[src/rtl/argmax_sequencer.sv]
// Streaming argmax back-end: scans one signed score per beat and reports the
// winning class as one-hot plus binary index. Optional port out_max under ARGMAX_SCORE_OUT_EN.
module argmax_sequencer #(
   parameter int N_CLASSES = 10,
   parameter int SCORE_W   = 32,
   parameter int IDX_W     = $clog2(N_CLASSES)
) (
   input  logic                       clk,
   input  logic                       rst,
   input  logic                       start,
   output logic                       busy,
   input  logic                       in_valid,
   output logic                       in_ready,
   input  logic signed [SCORE_W-1:0]  in_score,
   output logic                       out_valid,
   input  logic                       out_ready,
   output logic [N_CLASSES-1:0]       out_onehot,
   output logic [IDX_W-1:0]           out_index
`ifdef ARGMAX_SCORE_OUT_EN
   ,
   output logic signed [SCORE_W-1:0]  out_max
`endif
);

   typedef enum logic [1:0] {
      ST_IDLE = 2'd0,
      ST_SCAN = 2'd1,
      ST_DONE = 2'd2
   } state_t;

   localparam logic [IDX_W-1:0]     LAST_IDX    = IDX_W'(N_CLASSES - 1);
   localparam logic [N_CLASSES-1:0] ONEHOT_BASE = N_CLASSES'(1);

   state_t                      state_q, state_d;
   logic [IDX_W-1:0]            count_q, count_d;
   logic signed [SCORE_W-1:0]   max_q, max_d;
   logic [IDX_W-1:0]            idx_q, idx_d;

   logic                        busy_q, busy_d;
   logic                        in_ready_q, in_ready_d;
   logic                        out_valid_q, out_valid_d;
   logic [N_CLASSES-1:0]        out_onehot_q, out_onehot_d;
   logic [IDX_W-1:0]            out_index_q, out_index_d;
`ifdef ARGMAX_SCORE_OUT_EN
   logic signed [SCORE_W-1:0]   out_max_q, out_max_d;
`endif

   // Next-state logic for the frame FSM and the running maximum
   always_comb begin
      state_d = state_q;
      count_d = count_q;
      max_d   = max_q;
      idx_d   = idx_q;
      case (state_q)
         ST_IDLE: begin
            if (start) begin
               state_d = ST_SCAN;
               count_d = '0;
            end else begin
               state_d = ST_IDLE;
            end
         end
         ST_SCAN: begin
            if (in_valid) begin
               // First beat seeds the maximum; later beats need a strictly greater score
               if ((count_q == '0) || (in_score > max_q)) begin
                  max_d = in_score;
                  idx_d = count_q;
               end else begin
                  max_d = max_q;
               end
               if (count_q == LAST_IDX) begin
                  count_d = '0;
                  state_d = ST_DONE;
               end else begin
                  count_d = count_q + IDX_W'(1);
               end
            end else begin
               count_d = count_q;
            end
         end
         ST_DONE: begin
            if (out_ready) begin
               if (start) begin
                  state_d = ST_SCAN;
                  count_d = '0;
               end else begin
                  state_d = ST_IDLE;
               end
            end else begin
               state_d = ST_DONE;
            end
         end
         default: begin
            state_d = ST_IDLE;
            count_d = '0;
         end
      endcase
   end

   // Output values decoded from the next state so they can be registered
   always_comb begin
      busy_d       = (state_d != ST_IDLE);
      in_ready_d   = (state_d == ST_SCAN);
      out_valid_d  = (state_d == ST_DONE);
      out_onehot_d = '0;
      out_index_d  = '0;
`ifdef ARGMAX_SCORE_OUT_EN
      out_max_d    = '0;
`endif
      if (state_d == ST_DONE) begin
         out_onehot_d = ONEHOT_BASE << idx_d;
         out_index_d  = idx_d;
`ifdef ARGMAX_SCORE_OUT_EN
         out_max_d    = max_d;
`endif
      end else begin
         out_index_d  = '0;
      end
   end

   // State, datapath and output registers
   always_ff @(posedge clk or negedge rst) begin
      if (!rst) begin
         state_q      <= ST_IDLE;
         count_q      <= '0;
         max_q        <= '0;
         idx_q        <= '0;
         busy_q       <= 1'b0;
         in_ready_q   <= 1'b0;
         out_valid_q  <= 1'b0;
         out_onehot_q <= '0;
         out_index_q  <= '0;
`ifdef ARGMAX_SCORE_OUT_EN
         out_max_q    <= '0;
`endif
      end else begin
         state_q      <= state_d;
         count_q      <= count_d;
         max_q        <= max_d;
         idx_q        <= idx_d;
         busy_q       <= busy_d;
         in_ready_q   <= in_ready_d;
         out_valid_q  <= out_valid_d;
         out_onehot_q <= out_onehot_d;
         out_index_q  <= out_index_d;
`ifdef ARGMAX_SCORE_OUT_EN
         out_max_q    <= out_max_d;
`endif
      end
   end

   assign busy       = busy_q;
   assign in_ready   = in_ready_q;
   assign out_valid  = out_valid_q;
   assign out_onehot = out_onehot_q;
   assign out_index  = out_index_q;
`ifdef ARGMAX_SCORE_OUT_EN
   assign out_max    = out_max_q;
`endif

endmodule

[config.mk]
export PLATFORM = ihp-sg13g2
export DESIGN_NAME = argmax_sequencer
export DESIGN_NICKNAME = d
export VERILOG_FILES = /design/src/rtl/argmax_sequencer.sv
export SDC_FILE = /design/constraint.sdc
export NUM_CORES = 1
export LEC_CHECK = 0
export BUFFER_PORTS_ARGS = -buffer_cell sg13g2_buf_2
export CAP_MARGIN = 20
export CORE_AREA = 20 20 120 123
export DETAILED_ROUTE_END_ITERATION = 10
export DIE_AREA = 0 0 140 143
export PLACE_DENSITY = 0.9
export SYNTH_ARGS = -nofsm -noshare
export SYNTH_HDL_FRONTEND = slang
export SYNTH_SLANG_ARGS = --single-unit
[constraint.sdc]
create_clock -name clk -period 3.3 [get_ports clk]
set_input_delay 0.66 -clock clk [delete_from_list [all_inputs] [get_ports clk]]
set_output_delay 0.66 -clock clk [all_outputs]
set_load 0.03 [all_outputs]
==> flow_summary.yaml, run 1 <==
logic_synthesis:
  ys_seq_area_frac: 0.4840
  synth_nets: 350
  ys.flop_type: "dfrbpq_1"
  syn_area_per_cell_sq_um: 18.43
  synth.largest_area_cell: "dfrbpq_1"
  yosys-top-cells-count: "dfrbpq_1 (57), mux2_1 (36), nand2b_1 (33)"
  synth.most_common_cell: "dfrbpq_1"
  synth-compound-area-share: 0.07891
  syn_area_sq_mm: 0.005770
  syn_inst: 313
  netlist.area_leader.share: 0.4840
  synthMuxAreaShare: 0.1132
  synth_warnings: 1
  synth-seq-cells: 57
  yosysUniqueCellTypes: 31
  synth_xor_area_frac: 0.05535
  yosys.area_share.simple: 0.2258
  synth_comb_area_leader: "simple AND/OR/NAND/NOR gates"
  synthTopCellsByArea: "dfrbpq_1 (48%), mux2_1 (11%), nand2b_1 (5.2%), o21ai_1 (3.5%), nor2b_1 (3.3%)"
sta:
  drv_fanout: 1
  finalHoldViolCount: 0
  fin_ws_ns: 1.071
  finalMaxSlewViolations: 0
  clock_skew_ns: 0.002673
  fin_setup_tns_ns: 0
  max_freq_ghz: 0.4486
  setup_violations: 0
  final.min_clock_period_ns: 2.229
  tightest_slew_ns: 0.2783
  fin_crit_sh: 0.6755
  maxSlewHeadroom: 0.8890
  rsz0062_at_grt: "no"
global_route:
  grt_pass1_wl_um: 16090
  track_usage: 0.07273
  grt-ovfl-total: 0
  antenna_found_initial: 0
  grt_pass1_vias: 2636
  grt_max_degree: 17
worst_setup_path:
  path_class: "input port to flop"
  crit_start: "in_score[25]"
  cp.depth: 10
  rr_worst_depth: 9
  crit_family: "simple AND/OR/NAND/NOR gates"
  slowest_delay_ns: 0.24
  end_kind: "flop"
  crit_path_end: "max_q[19]"
  cp.arrival_ns: 2.44
  worstPathCellList: "buf_2 -> xor2_1 -> nor4_1 -> nand4_1 -> nor4_1 -> or3_1 -> a21o_1 -> buf_1 -> buf_1 -> mux2_1"
  cp_max_fo: 8
  ff2ff_setup_slack_ns: 1.26
  cp_num_buf_inv: 3
  r2r_end: "max_q[19]"
  rr_startpoint: "max_q[26]"
  start_kind: "input port"
  slowest_stage: "buf_1"
  cp.required_ns: 3.51
status:
  violations: "max-fanout violations"
  status: "finished, violations left"
floorplan:
  die_y_um: 143
  num_tap_cells: 0
  initial_core_util: 0.5880
  dieArea_sq_mm: 0.02002
  io_pins: 54
  rows: 26
  die_w_um: 140
  core-area_sq_mm: 0.009812
route:
  ant_nets: 0
  drt_iter0_markers: 151
  wl_per_cell_um: 24.88
  vias: 2528
  drc: 0
  via_per_inst: 6.320
  dr.pass1.iters: 4
  wl_um: 9952
layout:
  instances_no_fill: 400
  post-route-util: 0.6762
  diodes: 0
  area_growth_pct: 15.00
  drive_above_1_share: 0.1825
  layout.nets: 432
  fillCellCount: 465
cts:
  hold_buffers: 0
  cts_setup_buffers: 0
  clk_latency_ns: 0.33
  cts.sinks: 57
  cts_root_buffer: "buf_4"
  cts_tree: "built"
  cts_resized: 0
  cts_made_buffers: 17
  clockBufferDepth: 2
  htree_num_levels: 4
  path_clk_slew_ns: 0.03
place:
  dp_cells: 376
  dp_slack_ns: 0.7469
  dp_hpwl_um: 7613
  io_buffers: 53
  gp_congestion: 0.5011
power:
  p_per_area_mw_per_mm2: 440.3
  vdd_ir_drop_max_mv: 5.765
  p_leak_uw: 0.2443
job:
  drv_cap: 0
worst_hold_path:
  hp-class: "flop to flop"
[worst min path at each step]
stage          slack, ns  cells past startpoint          to        from
6_report            0.33                      1   max_q[13]   max_q[13]
5_1_grt             0.34                      1    max_q[7]    max_q[7]
4_1_cts             0.33                      1    max_q[7]    max_q[7]
3_5_place_dp        0.32                      1    max_q[7]    max_q[7]
3_3_place_gp        0.31                      1    idx_q[2]    idx_q[2]
2_1_floorplan       0.30                      2  count_q[3]  count_q[3]
[routing by layer]
layer	vias up	wire length, um	GRT usage
Metal1	1324	-	-
Metal2	1140	5274	0.1868
Metal3	64	4363	0.1118
Metal4	0	313	0.003125
Metal5	-	0	0
[power by group]
| part | total (uW) | internal (uW) | switching [uW] |
|---|---|---|---|
| logic | 885 | 492 | 393 |
| clock network | 578 | 371 | 207 |
| registers | 1460 | 1300 | 159 |
[final cells by class]
cell class	count	area, sq um	share of cell area
Sequential cell	57	2792	0.4208
Multi-Input combinational cell	235	2731	0.4115
Timing Repair Buffer	71	611.5	0.09215
Clock buffer	17	391.9	0.05906
Inverter	13	70.76	0.01066
Clock inverter	7	38.10	0.005742
[cells by family after synthesis]
kind of cell	Yosys count
AND/OR/NAND/NOR	133
flip-flops	57
AO/OA/AOI/OAI	44
multiplexers	36
XOR/XNOR	22
buffers and inverters	21
[flip-flops by register name (all words and copies together), names as in the netlist]
register    count
busy            1
state_q         1
out_valid       1
max_q          32
out_index       4
idx_q           4
out_onehot     10
count_q         4
[stage by stage]
| stage | cell area (sq um) | total power (uW) | hold WS (ns) |
|---|---|---|---|
| after global routing | 6635 | 3073 | 0.3376 |
| after global placement | 6205 | 2298 | 0.3093 |
| after CTS | 6635 | 2933 | 0.3333 |
| after detailed placement | 6205 | 2340 | 0.3212 |
| after floorplan | 5770 | 2235 | 0.3015 |
| final | 6635 | 2922 | 0.3327 |
[layout by cell type (no fill, tap or decap), types with 6 or more instances in the layout]
master | synthesis | routed
nand2b_1 | 33 | 33
dfrbpq_1 | 57 | 57
nand4_1 | 8 | 8
mux2_1 | 36 | 36
nand3_1 | 6 | 6
inv_1 | 13 | 20
o21ai_1 | 22 | 22
buf_1 | 2 | 18
xor2_1 | 11 | 11
a21oi_1 | 8 | 8
nand2_1 | 16 | 16
and4_1 | 8 | 8
nor2_1 | 11 | 11
nor2b_1 | 21 | 21
buf_2 | 1 | 53
xnor2_1 | 11 | 11
a221oi_1 | 6 | 6
buf_8 | 2 | 16
Note: power is estimated with default switching activity, not from simulation.
==> run 2: changes to the inputs <==
CORE_AREA = 20 20 122 125   (was 20 20 120 123)
DIE_AREA = 0 0 142 145   (was 0 0 140 143)
PLACE_DENSITY = 0.88   (was 0.9)
clock period = 2.2 ns   (was 3.3 ns; I/O delays follow)
==> run 2 against run 1 <==
  * The run still ends with max-fanout violations unresolved
  * First-iteration DRC count fell by 13%
  * Clock power rose by 49%
  * Wire length rose by 1.3%
  * Critical endpoint is now max_q[24]
==> flow_summary.yaml, run 2 (synthesis gave the netlist of run 1 again) <==
layout:
  area_growth_pct: 16.04
  layout.nets: 436
  stdcell_area_sq_mm: 0.006695
  final_cell_mix: "dfrbpq_1 (57), buf_2 (57), mux2_1 (36)"
  largest_register_ffs: 32
  diodes: 0
  largest_register: "max_q"
  drive_above_1_share: 0.1955
route:
  wl_um: 10090
  wl_per_cell_um: 24.96
  drt_iter0_markers: 132
  dr.pass1.iters: 4
  drc: 0
  via_per_inst: 6.161
  vias: 2489
  ant_nets: 0
global_route:
  antenna_found_initial: 0
  grt-ovfl-total: 0
  grt_pass1_wl_um: 15960
  grt_max_degree: 17
  track_usage: 0.07006
  grt_pass1_vias: 2577
cts:
  cts_setup_buffers: 0
  hold_buffers: 0
  cts_made_buffers: 17
  cts_resized: 0
  path_clk_slew_ns: 0.03
  cts_tree: "built"
  clockBufferDepth: 2
  clk_latency_ns: 0.34
  htree_num_levels: 4
  cts.sinks: 57
  cts_root_buffer: "buf_4"
sta:
  fin_ws_ns: 0.4029
  max_freq_ghz: 0.5565
  maxSlewHeadroom: 0.8809
  finalMaxSlewViolations: 0
  rsz0062_at_grt: "no"
  fin_crit_sh: 0.8168
  final.min_clock_period_ns: 1.797
  fin_setup_tns_ns: 0
  drv_fanout: 1
  finalHoldViolCount: 0
  clock_skew_ns: 0.006059
  tightest_slew_ns: 0.2987
  setup_violations: 0
worst_hold_path:
  hp-class: "input port to async pin"
worst_setup_path:
  start_kind: "flop"
  cp_max_fo: 5
  end_kind: "flop"
  cp.required_ns: 2.41
  path_class: "flop to flop"
  cp.arrival_ns: 2.01
power:
  vdd_ir_drop_max_mv: 7.650
  p_per_area_mw_per_mm2: 663.9
  total_power_uw: 4445
  p_leak_uw: 0.2746
floorplan:
  io_pins: 54
  num_tap_cells: 0
  die_w_um: 142
  core-area_sq_mm: 0.01039
  initial_core_util: 0.5556
  dieArea_sq_mm: 0.02059
  die_y_um: 145
  rows: 27
place:
  dp_hpwl_um: 7981
  dp_slack_ns: 0.1109
  io_buffers: 53
  gp_congestion: 0.4951
  post_dp_cell_area_sq_mm: 0.006265
job:
  drv_cap: 0
status:
  violations: "max-fanout violations"
  status: "finished, violations left"
-- run 2: changes by cell type in the layout (fill, tap and decap cells not counted) --
| cell | previous run | this run |
|---|---|---|
| buf_1 | 18 | 16 |
| buf_2 | 53 | 57 |
| buf_8 | 16 | 17 |
| buf_4 | 1 | 2 |
-- run 2: final cells by class --
| type | count | area (sq um) |
|---|---|---|
| clock buffers | 17 | 391.9 |
| flip-flops and latches | 57 | 2792 |
| fillers | 515 | 3690 |
| clock inverters | 7 | 38.10 |
| inverters | 13 | 70.76 |
| repair buffers | 75 | 671.3 |
| multi-input cells | 235 | 2731 |
-- run 2: worst paths after layout --
check                              from          to  cells after the start  slack, ns
max                           max_q[22]   max_q[24]                      9       0.40
max reg2reg                   max_q[22]   max_q[24]                      9       0.40
min reg2reg                   max_q[29]   max_q[29]                      1       0.33
max in group asynchronous           rst  count_q[2]                      3       1.36
min in group clk           in_score[16]   max_q[16]                      2       0.31
min                                 rst   max_q[24]                      1       0.28
-- run 2: critical path, stage by stage, from the launching register on --
cell      delay (ns)
dfrbpq_1        0.22
xnor2_1         0.14
and3_1          0.15
nand4_1         0.21
nor4_1          0.19
or3_1           0.17
a21o_1          0.14
buf_2           0.13
buf_2           0.13
mux2_1          0.19
-- run 2: through the flow --
step	std cells	util	hold slack, ns
floorplan	313	-	0.3015
global placement	380	0.6032	0.3086
detailed placement	380	0.6032	0.3216
CTS	404	0.6447	0.2734
global route	404	0.6447	0.2573
finish	404	0.6447	0.2848
-- run 2: where the power goes --
part | switching, uW | total, uW | internal, uW
logic | 610 | 1390 | 784
registers | 241 | 2190 | 1950
clock network | 302 | 859 | 557
-- run 2: layer usage --
layer	GRT usage	vias up	wire length, um
Metal5	0	-	0
Metal4	0.003547	0	360
Metal3	0.1011	59	4034
Metal2	0.1851	1102	5691
Metal1	-	1328	-
